### src/rtl/mcs_fpro_bridge.sv
// MicroBlaze MCS I/O bus to FPro MMIO bus bridge.
// Each request runs a fixed three-cycle exchange. Sticky flags record protocol faults.
module mcs_fpro_bridge #(
    parameter logic [31:0] BRG_BASE      = 32'hC000_0000,
    parameter logic [31:0] UNMAPPED_DATA = 32'hDEAD_BEEF
) (
    input  logic        clk,
    input  logic        reset,
    input  logic        io_addr_strobe,
    input  logic        io_read_strobe,
    input  logic        io_write_strobe,
    input  logic [3:0]  io_byte_enable,
    input  logic [31:0] io_address,
    input  logic [31:0] io_write_data,
    output logic [31:0] io_read_data,
    output logic        io_ready,
    output logic        fp_mmio_cs,
    output logic        fp_mmio_read,
    output logic        fp_mmio_write,
    output logic [20:0] fp_mmio_addr,
    output logic [31:0] fp_mmio_wr_data,
    input  logic [31:0] fp_mmio_rd_data,
    input  logic        err_clr,
    output logic        err_unmapped,
    output logic        err_partial,
    output logic        err_proto
);

    typedef enum logic [1:0] {StIdle, StAccess, StCapture} state_e;

    state_e      state_q;
    logic        is_write_q, hit_q;
    logic        cs_q, rd_q, wr_q, ready_q;
    logic [20:0] addr_q;
    logic [31:0] wdata_q, rdata_q;
    logic        err_unmapped_q, err_partial_q, err_proto_q;
    logic        err_unmapped_d, err_partial_d, err_proto_d;

    logic        req, idle, accept, hit;
    logic        set_unmapped, set_partial, set_proto;
    logic [31:0] lane_mask;
    logic        unused_inputs;

    // Address strobe and byte offset play no part in qualifying or decoding a request.
    assign unused_inputs = ^{io_addr_strobe, io_address[1:0]};

    always_comb begin
        req          = io_read_strobe | io_write_strobe;
        idle         = (state_q == StIdle);
        accept       = idle & req;
        hit          = (io_address[31:24] == BRG_BASE[31:24]) & ~io_address[23];
        lane_mask    = {{8{io_byte_enable[3]}}, {8{io_byte_enable[2]}},
                        {8{io_byte_enable[1]}}, {8{io_byte_enable[0]}}};
        set_proto    = (accept & io_read_strobe & io_write_strobe) | (~idle & req);
        set_partial  = accept & io_write_strobe & (io_byte_enable != 4'hF);
        set_unmapped = (state_q == StAccess) & ~hit_q;
        // A set event in the same cycle as err_clr takes priority.
        err_unmapped_d = (err_unmapped_q & ~err_clr) | set_unmapped;
        err_partial_d  = (err_partial_q & ~err_clr) | set_partial;
        err_proto_d    = (err_proto_q & ~err_clr) | set_proto;
    end

    always_ff @(posedge clk) begin
        if (reset) begin
            state_q        <= StIdle;
            is_write_q     <= 1'b0;
            hit_q          <= 1'b0;
            cs_q           <= 1'b0;
            rd_q           <= 1'b0;
            wr_q           <= 1'b0;
            ready_q        <= 1'b0;
            addr_q         <= '0;
            wdata_q        <= '0;
            rdata_q        <= '0;
            err_unmapped_q <= 1'b0;
            err_partial_q  <= 1'b0;
            err_proto_q    <= 1'b0;
        end else begin
            cs_q           <= 1'b0;
            rd_q           <= 1'b0;
            wr_q           <= 1'b0;
            ready_q        <= 1'b0;
            err_unmapped_q <= err_unmapped_d;
            err_partial_q  <= err_partial_d;
            err_proto_q    <= err_proto_d;
            case (state_q)
                StIdle: begin
                    if (req) begin
                        is_write_q <= io_write_strobe;
                        hit_q      <= hit;
                        addr_q     <= io_address[22:2];
                        wdata_q    <= io_write_data & lane_mask;
                        cs_q       <= hit;
                        rd_q       <= hit & ~io_write_strobe;
                        wr_q       <= hit & io_write_strobe;
                        state_q    <= StAccess;
                    end
                end
                StAccess: begin
                    if (is_write_q) begin
                        rdata_q <= '0;
                    end else if (hit_q) begin
                        rdata_q <= fp_mmio_rd_data;
                    end else begin
                        rdata_q <= UNMAPPED_DATA;
                    end
                    ready_q <= 1'b1;
                    state_q <= StCapture;
                end
                StCapture: state_q <= StIdle;
                default:   state_q <= StIdle;
            endcase
        end
    end

    assign io_read_data    = rdata_q;
    assign io_ready        = ready_q;
    assign fp_mmio_cs      = cs_q;
    assign fp_mmio_read    = rd_q;
    assign fp_mmio_write   = wr_q;
    assign fp_mmio_addr    = addr_q;
    assign fp_mmio_wr_data = wdata_q;
    assign err_unmapped    = err_unmapped_q;
    assign err_partial     = err_partial_q;
    assign err_proto       = err_proto_q;

endmodule

### config.mk
export PLATFORM = ihp-sg13g2
export DESIGN_NAME = mcs_fpro_bridge
export DESIGN_NICKNAME = d
export VERILOG_FILES = /design/src/rtl/mcs_fpro_bridge.sv
export SDC_FILE = /design/constraint.sdc
export NUM_CORES = 1
export LEC_CHECK = 0
export BUFFER_PORTS_ARGS = -buffer_cell sg13g2_buf_2
export CELL_PAD_IN_SITES_DETAIL_PLACEMENT = 1
export CELL_PAD_IN_SITES_GLOBAL_PLACEMENT = 1
export CORE_MARGIN = 20
export CORE_UTILIZATION = 26
export CTS_CLUSTER_SIZE = 5
export DETAILED_ROUTE_END_ITERATION = 8
export MAX_ROUTING_LAYER = Metal4
export PLACE_DENSITY = 0.61
export SYNTH_ARGS = -nofsm -noshare
export SYNTH_HDL_FRONTEND = slang
export SYNTH_SLANG_ARGS = --single-unit
### constraint.sdc
create_clock -name clk -period 1.35 [get_ports clk]
set_clock_uncertainty 0.2 [all_clocks]
set_input_delay 0.0675 -clock clk [delete_from_list [all_inputs] [get_ports clk]]
set_output_delay 0.0675 -clock clk [all_outputs]
set_load 0.1 [all_outputs]
## After elaboration in Yosys (flattened, before gate mapping)

Cells that the tools add are included.

- Bits in registers: 96
- Input port bits: 106
- Output and inout bits: 92

- Equality and inequality tests: 4
- Mux-type cells: 5
- Bitwise operators: 25
- Reduce and logical (&&, ||, !) cells: 3

Operators by type and width:

| cell | count |
|---|---|
| 32-bit 2-to-1 mux | 2 |
| 32-bit AND | 1 |
| 1-bit AND | 13 |
| 8-bit == test (second input constant) | 1 |
| 1-bit inverter | 6 |
| 1-bit OR | 5 |
| 4-bit inequality test (second input constant) | 1 |
| 2-bit one-hot mux with 2 select lines | 1 |
| 3-bit OR reduction | 1 |
| 2-bit by 1-bit == test with 1-bit output (second input constant) | 1 |
| 2-bit logical NOT | 1 |
| 2-bit 2-to-1 mux | 1 |
| 2-bit inequality test (second input constant) | 1 |
| 2-bit AND reduction | 1 |
| 1-bit 2-to-1 mux | 1 |

## Longest topological paths before layout

Gate-level depths: netlist (run 1).

- Depth after elaboration: 6
- Mapped depth: 6
- Depth with buffers taken out: 3

## Least setup slack after synthesis (run 1)

Ideal clock, no wire load.

- Kind: flip-flop to flip-flop
- Start point: reg state_q[1]
- End point: reg wdata_q[10] (netlist: fp_mmio_wr_data[10])
- Setup time: 0.126 ns
- Data arrival time: 0.697 ns
- Slack: 0.327 ns
- Stages on the path, launching flop included: 7
- Period minus slack after synthesis: 1.023 ns
- Cell sequence: dfrbpq_1 -> or2_1 -> buf_1 -> buf_4 -> buf_4 -> o21ai_1 -> a21oi_1

- Word-level cells in the longest chain between the ends: 2

Ends and longest elaborated chain:

| item | line | source |
|---|---|---|
| from (decl) | 31 | `state_e state_q;` |
| from (signal assigned) | 65 | `state_q <= StIdle;` |
| from (signal assigned) | 96 | `state_q <= StAccess;` |
| from (signal assigned) | 108 | `state_q <= StCapture;` |
| 2-bit logical NOT | 86 | `case (state_q)` |
| 2-bit AND reduction (no line) | n/a |  |
| to (signal assigned) | 92 | `wdata_q <= io_write_data & lane_mask;` |
| to (decl) | 35 | `logic [31:0] wdata_q, rdata_q;` |

Every way passes these cells.
A chain may end at the register's enable or synchronous reset.

## Final worst setup path (run 1)

- Start point: in io_write_strobe
- End point: reg wdata_q[1] (netlist: fp_mmio_wr_data[1])

- Word-level cells in the longest chain between the ends: 2

Ends and longest elaborated chain:

| item | line | source |
|---|---|---|
| from (decl) | 11 | `input logic io_write_strobe,` |
| 1-bit OR | 48 | `req = io_read_strobe \| io_write_strobe;` |
| 2-bit AND reduction (no line) | n/a |  |

Every way passes these cells.

==> results of run 1 <==
==> placed cells by master (no fill, tap or decap) <==
master         netlist  final
nor2b_1             26     26
dlygate4sd3_1        0     99
buf_4                6      3
buf_1               27     68
buf_8                0      7
o21ai_1             59     59
nand2_1             34     34
nor2_1               4      4
a21oi_1             88     88
or3_1               24     24
nor4_1               3      3
nand4_1             34     34
nand3_1             23     23
nand3b_1            10     10
buf_2               20    206
nand2b_1             3      3
nor2_2               1      1
buf_16               0     16
and2_1               1      1
or2_1               10     10
inv_1                3      3
dfrbpq_1            96     96
nor3_1               1      1
tiehi                1     96
==> per-layer routing <==
layer	GRT usage (%)	wire, um
Metal5	-	0
Metal2	17.5	14000
Metal4	0.0555	157
Metal3	11.5	11300
==> state kept, by name (all words and copies together) (netlist names) <==
name / cells
fp_mmio_addr: 21
err_partial: 1
fp_mmio_read: 1
fp_mmio_write: 1
hit_q: 1
state_q: 2
err_unmapped: 1
io_read_data: 32
io_ready: 1
is_write_q: 1
err_proto: 1
fp_mmio_wr_data: 32
fp_mmio_cs: 1
==> stage by stage <==
| step | utilization, % | hold slack (ns) |
|---|---|---|
| 2_1_floorplan | - | -0.0718 |
| 3_3_place_gp | 35.6 | 0.0491 |
| 3_5_place_dp | 35.6 | 0.0495 |
| 4_1_cts | 43.3 | 0.0925 |
| 5_1_grt | 43.3 | 0.101 |
| 6_report | 43.3 | 0.0929 |
==> synthesized netlist by cell type, drive strengths merged <==
cell    instances
dfrbpq         96
a21oi          88
o21ai          59
buf            53
nand2          34
nand4          34
nor2b          26
or3            24
nand3          23
nand3b         10
or2            10
nor2            5
inv             3
nand2b          3
nor4            3
and2            1
nor3            1
tiehi           1
==> timing repair <==
| item | 4_1_cts | 5_1_grt |
|---|---|---|
| hold buffers | 99 | 0 |
| endpoints found under the hold margin | 95 | 0 |
| endpoints found under the setup margin | 0 | 3 |
| resized for setup | 0 | 1 |
==> kinds of logic after synthesis <==
logic type	count (synthesis)
flops	96
compound gates	147
other cells	1
buf+inv	56
simple gates	174
==> power groups by stage <==
| stage | clock network (mW) | registers (mW) | logic [mW] |
|---|---|---|---|
| 2_1_floorplan | 0 | 4.71 | 0.354 |
| 3_3_place_gp | 0 | 4.17 | 1.30 |
| 3_5_place_dp | 0 | 4.17 | 1.32 |
| 4_1_cts | 2.73 | 4.14 | 1.49 |
| 5_1_grt | 2.82 | 4.15 | 1.59 |
| 6_report | 2.63 | 4.13 | 1.49 |
==> final cells by class <==
| cell class | count | area (um^2) | share of cell area, % |
|---|---|---|---|
| tie | 96 | 697 | 5.21 |
| inverter | 3 | 16.3 | 0.122 |
| sequential | 96 | 4700 | 35.2 |
| multi-input combinational | 321 | 3040 | 22.7 |
| timing repair buffer | 382 | 4160 | 31.2 |
| clock buffer | 17 | 749 | 5.61 |
==> worst min-delay path: stages, from the launching register on <==
cell and delay, ns:
dfrbpq_1 0.17, nand2_1 0.04, a21oi_1 0.05
==> path summary, 6_finish.rpt <==
path | end | slack (ns) | depth (start not counted)
max | fp_mmio_wr_data[1] | 0.09 | 7
min | io_read_data[24] | 0.09 | 2
max reg2reg | fp_mmio_wr_data[1] | 0.14 | 5
min reg2reg | io_read_data[24] | 0.09 | 2
==> impl_metrics.csv, run 1 <==
group,metric,value,unit
outcome,status,"finished with violations",
outcome,violations,"max-fanout violations",
final_layout,finalInstanceArea,13400,um^2
routing,drtPass1Iterations,5,
timing,hold_viol,0,
logic_synthesis,synth_cell_types,21,
timing,setup-tns-final,0,ns
worst_setup_path,cp_slowest_cell,"dlygate4sd3_1",
routing,via_per_inst,5.18,
placed_design,hpwl,20000,um
clock_tree,cts_buffer_depth,2,
worst_setup_path,end_kind,"flip-flop",
grt,grt_use_total,9.86,%
worst_setup_path,crit_required,1.31,ns
logic_synthesis,yosys.area_share.simple,20.7,%
timing,relSlewSlack,90.8,%
timing,setup_violations,0,
final_layout,fin_cells,915,
logic_synthesis,netlist_instances,474,
pwr,leakage,1110,nW
clock_tree,htreeDepth,4,
pwr,swShare,23.2,%
die,start_util,26.6,%
run,maxCapViolations,0,
logic_synthesis,yosys_warnings,1,
clock_tree,clock_latency,0.30,ns
logic_synthesis,ys_seq_elements,96,
timing,setup_slack,0.0858,ns
logic_synthesis,synth_compound_gate_area_share,16.2,%
min_path,hp-start,"io_read_data[24]",
logic_synthesis,seq_area_frac_synth,57.2,%
timing,slew_viol_final,0,
clock_tree,clock_sinks,96,
placed_design,port_buffers,194,
worst_setup_path,path_buf_inv,4,
grt,grt_antenna_before_repair,0,
grt,overflow,0,
worst_setup_path,cpPeakStageDelay,0.35,ns
worst_setup_path,startpoint,"io_write_strobe",
timing,post-route-min-period,1.26,ns
grt,first_global_vias,5407,
final_layout,fill_cells,2173,
final_layout,layout-drive-gt1-share,25.5,%
worst_setup_path,startpoint_type,"primary input",
pwr,internal_power,6.34,mW
clock_tree,cts_setup_buffers,0,
timing,rsz0062_at_grt,"no",
die,taps,0,
logic_synthesis,synth_xor_area_share,0,%
grt,grt_max_degree,17,
final_layout,nets,1023,
timing,worstMarginPinSlew,0.231,ns
routing,ant_nets,0,
logic_synthesis,syn_area,8230,um^2
pwr,power_density,618,nW/um^2
logic_synthesis,synth_comb_area_leader,"simple AND/OR/NAND/NOR gates",
placed_design,globalplace.congestion,0.729,
worst_setup_path,path_class,"primary input to flip-flop",
clock_tree,clk_pin_slew,0.03,ns
timing,fanout_violations,1,
worst_setup_path,crit_fanout,8,
die,die_x,218,um
die,die_y,218,um
logic_synthesis,yosys-top-cells-area,"dfrbpq_1, a21oi_1, o21ai_1, nand4_1, or3_1",
routing,vias,4737,
worst_setup_path,path_common_cell,"buf_2",
placed_design,place_ws,0.133,ns
pwr,combinationalPowerShare,18.1,%
worst_setup_path,crit-reg2reg-launch,"state_q[1]",
routing,drt_iter0_drc,168,
logic_synthesis,synth_top_cell_area_share,57.2,%
final_layout,diodes,0,
timing,period_share,93.6,%
routing,drc,0,
pwr,peakVddDrop,8790,uV
worst_setup_path,crit_arrival,1.22,ns
pwr,p_seq_share,50.0,%
die,ios,198,
worst_setup_path,crit_chain,"dlygate4sd3_1 > buf_2 > or2_1 > buf_4 > buf_2 > nand4_1 > a21oi_1",
logic_synthesis,muxShareOfSynthArea,0,%
placed_design,dpl.cell_count,799,
timing,max_freq,791,MHz
routing,routed_wl,25400,um
placed_design,dpl_cell_area,11000,um^2
clock_tree,cts-root-buf,"buf_8",
routing,routedWlPerCell,27.8,um
pwr,pwr-share-clk,31.9,%
grt,grt_pass1_wl,38600,um
logic_synthesis,avgSynthCellArea,17.4,um^2
die,die_area,47500,um^2
final_layout,area_growth,62.5,%
clock_tree,cts_tree,"done",
min_path,holdCritPathClass,"flip-flop to flip-flop",
logic_synthesis,yosys.area.top_type,"dfrbpq_1",
worst_setup_path,crit_family,"buffers and inverters",
clock_tree,cts_made_buffers,17,
die,core-area,30900,um^2
pwr,p_total,8.26,mW
die,rows,46,
pwr,switchingPower,1.92,mW
Note: power is estimated with default switching activity, not from simulation.
==> run 2, diff against run 1 <==
- clock period: 1.35 -> 1.4 ns (I/O delays scaled with it)
==> impl_metrics.csv, run 2 (synthesis gave the netlist of run 1 again) <==
group,metric,value,unit
final_layout,multi_input_area,3040,um^2
min_path,holdCritPathClass,"flip-flop to flip-flop",
timing,slew_viol_final,0,
worst_setup_path,crit-reg2reg-launch,"state_q[0]",
clock_tree,cts_tree,"done",
outcome,violations,"max-fanout violations",
placed_design,globalplace.congestion,0.732,
worst_setup_path,crit_chain,"buf_2 > dlygate4sd3_1 > or2_2 > buf_8 > nand4_1 > dlygate4sd3_1 > a21oi_1",
timing,setup_slack,0.0458,ns
run,maxCapViolations,0,
die,die_y,218,um
clock_tree,clk_pin_slew,0.03,ns
die,core-area,30900,um^2
final_layout,diodes,0,
timing,setup-tns-final,0,ns
timing,period_share,96.7,%
clock_tree,clock_latency,0.29,ns
grt,overflow,0,
die,rows,46,
die,die_area,47500,um^2
grt,grt_max_degree,17,
placed_design,place_ws,0.149,ns
die,start_util,26.6,%
pwr,power_density,593,nW/um^2
worst_setup_path,path_common_cell,"dlygate4sd3_1",
pwr,peakVddDrop,9040,uV
timing,rsz0062_at_grt,"no",
routing,drtPass1Iterations,4,
die,ios,198,
final_layout,layout_commonest_cell,"buf_2",
worst_setup_path,reg2reg_setup_slack,0.08,ns
final_layout,nets,1032,
worst_setup_path,worstRegToRegCells,5,
timing,fanout_violations,1,
final_layout,final_cell_mix,"buf_2, dlygate4sd3_1, dfrbpq_1, tiehi, a21oi_1",
clock_tree,cts-root-buf,"buf_8",
routing,routed_wl,25700,um
pwr,leakage,1110,nW
final_layout,area_growth,63.5,%
die,die_x,218,um
final_layout,layout-drive-gt1-share,24.9,%
die,taps,0,
routing,ant_nets,0,
routing,routedWlPerCell,27.8,um
timing,setup_violations,0,
timing,max_freq,738,MHz
min_path,hold_depth,2,
clock_tree,htreeDepth,4,
worst_setup_path,cp_slowest_cell,"dlygate4sd3_1",
routing,drc,0,
worst_setup_path,crit_arrival,1.32,ns
worst_setup_path,path_class,"primary input to flip-flop",
final_layout,fill_cells,2145,
worst_setup_path,rr_endpoint,"fp_mmio_wr_data[22]",
clock_tree,cts_buffer_depth,2,
grt,grt_pass1_wl,39400,um
placed_design,port_buffers,194,
routing,drt_iter0_drc,181,
min_path,hp-start,"io_read_data[11]",
grt,grt_use_total,10.0,%
worst_setup_path,cpPeakStageDelay,0.41,ns
worst_setup_path,crit_required,1.37,ns
worst_setup_path,end_kind,"flip-flop",
timing,post-route-min-period,1.35,ns
grt,grt_antenna_before_repair,0,
timing,worstMarginPinSlew,0.228,ns
grt,first_global_vias,5437,
routing,via_per_inst,5.30,
worst_setup_path,crit_fanout,8,
timing,hold_viol,0,
clock_tree,cts_made_buffers,17,
placed_design,hpwl,19900,um
timing,relSlewSlack,90.9,%
final_layout,seqCellArea,4700,um^2
min_path,min_to,"io_read_data[11]",
outcome,status,"finished with violations",
routing,vias,4895,
clock_tree,clock_sinks,96,
worst_setup_path,startpoint_type,"primary input",
==> run 2: repair_timing <==
| action | 4_1_cts | 5_1_grt |
|---|---|---|
| gates resized for setup | 0 | 5 |
| endpoints found under the setup margin | 0 | 5 |
| hold buffers | 106 | 0 |
| setup buffers | 0 | 1 |
| endpoints found under the hold margin | 94 | 0 |
==> run 2: layout make-up <==
type                       count  area share [%]
sequential                    96            35.0
timing repair buffer         391            31.5
multi-input combinational    321            22.6
clock buffer                  17            5.57
tie                           96            5.18
inverter                       3           0.121
==> run 2: worst max-delay path by stage <==
stage	end	depth (start not counted)	slack, ns	start
6_report	fp_mmio_wr_data[22]	7	0.05	io_write_strobe
5_1_grt	fp_mmio_wr_data[22]	7	0.005	io_read_strobe
4_1_cts	fp_mmio_wr_data[20]	7	0.005	io_read_strobe
3_5_place_dp	fp_mmio_wr_data[5]	5	0.15	state_q[1]
3_3_place_gp	fp_mmio_wr_data[4]	5	0.15	state_q[1]
2_1_floorplan	fp_mmio_wr_data[10]	6	0.38	state_q[1]
==> run 2: per-stage QoR <==
step                      instances  power, mW  instance area, um^2  utilization, %  hold slack [ns]
final                           924       7.97                13400            43.5           0.0964
after global routing            924       8.25                13400            43.5            0.112
after CTS                       926       8.04                13500            43.6           0.0968
after detailed placement        803       5.28                11000            35.6           0.0516
after global placement          803       5.26                11000            35.6           0.0492
after floorplan                 569       4.89                 8920               -          -0.0693
==> run 2: power by group <==
group | internal (mW) | total (mW) | switching (mW)
clock | 1.71 | 2.53 | 0.825
sequential | 3.92 | 3.98 | 0.0607
combinational | 0.491 | 1.45 | 0.958
==> run 2: layer usage <==
layer | wire, um | vias to the layer above | track usage, %
Metal1 | - | 2562 | -
Metal2 | 14100 | 2295 | 18.3
Metal5 | 0 | - | -
Metal4 | 236 | 0 | 0.0648
Metal3 | 11300 | 38 | 11.4
==> run 2: worst max-delay path: cells and delay by family <==
kind / cells / cell delay (ns)
buf+inv: 4 / 0.94
simple gates: 2 / 0.23
compound gates: 1 / 0.08
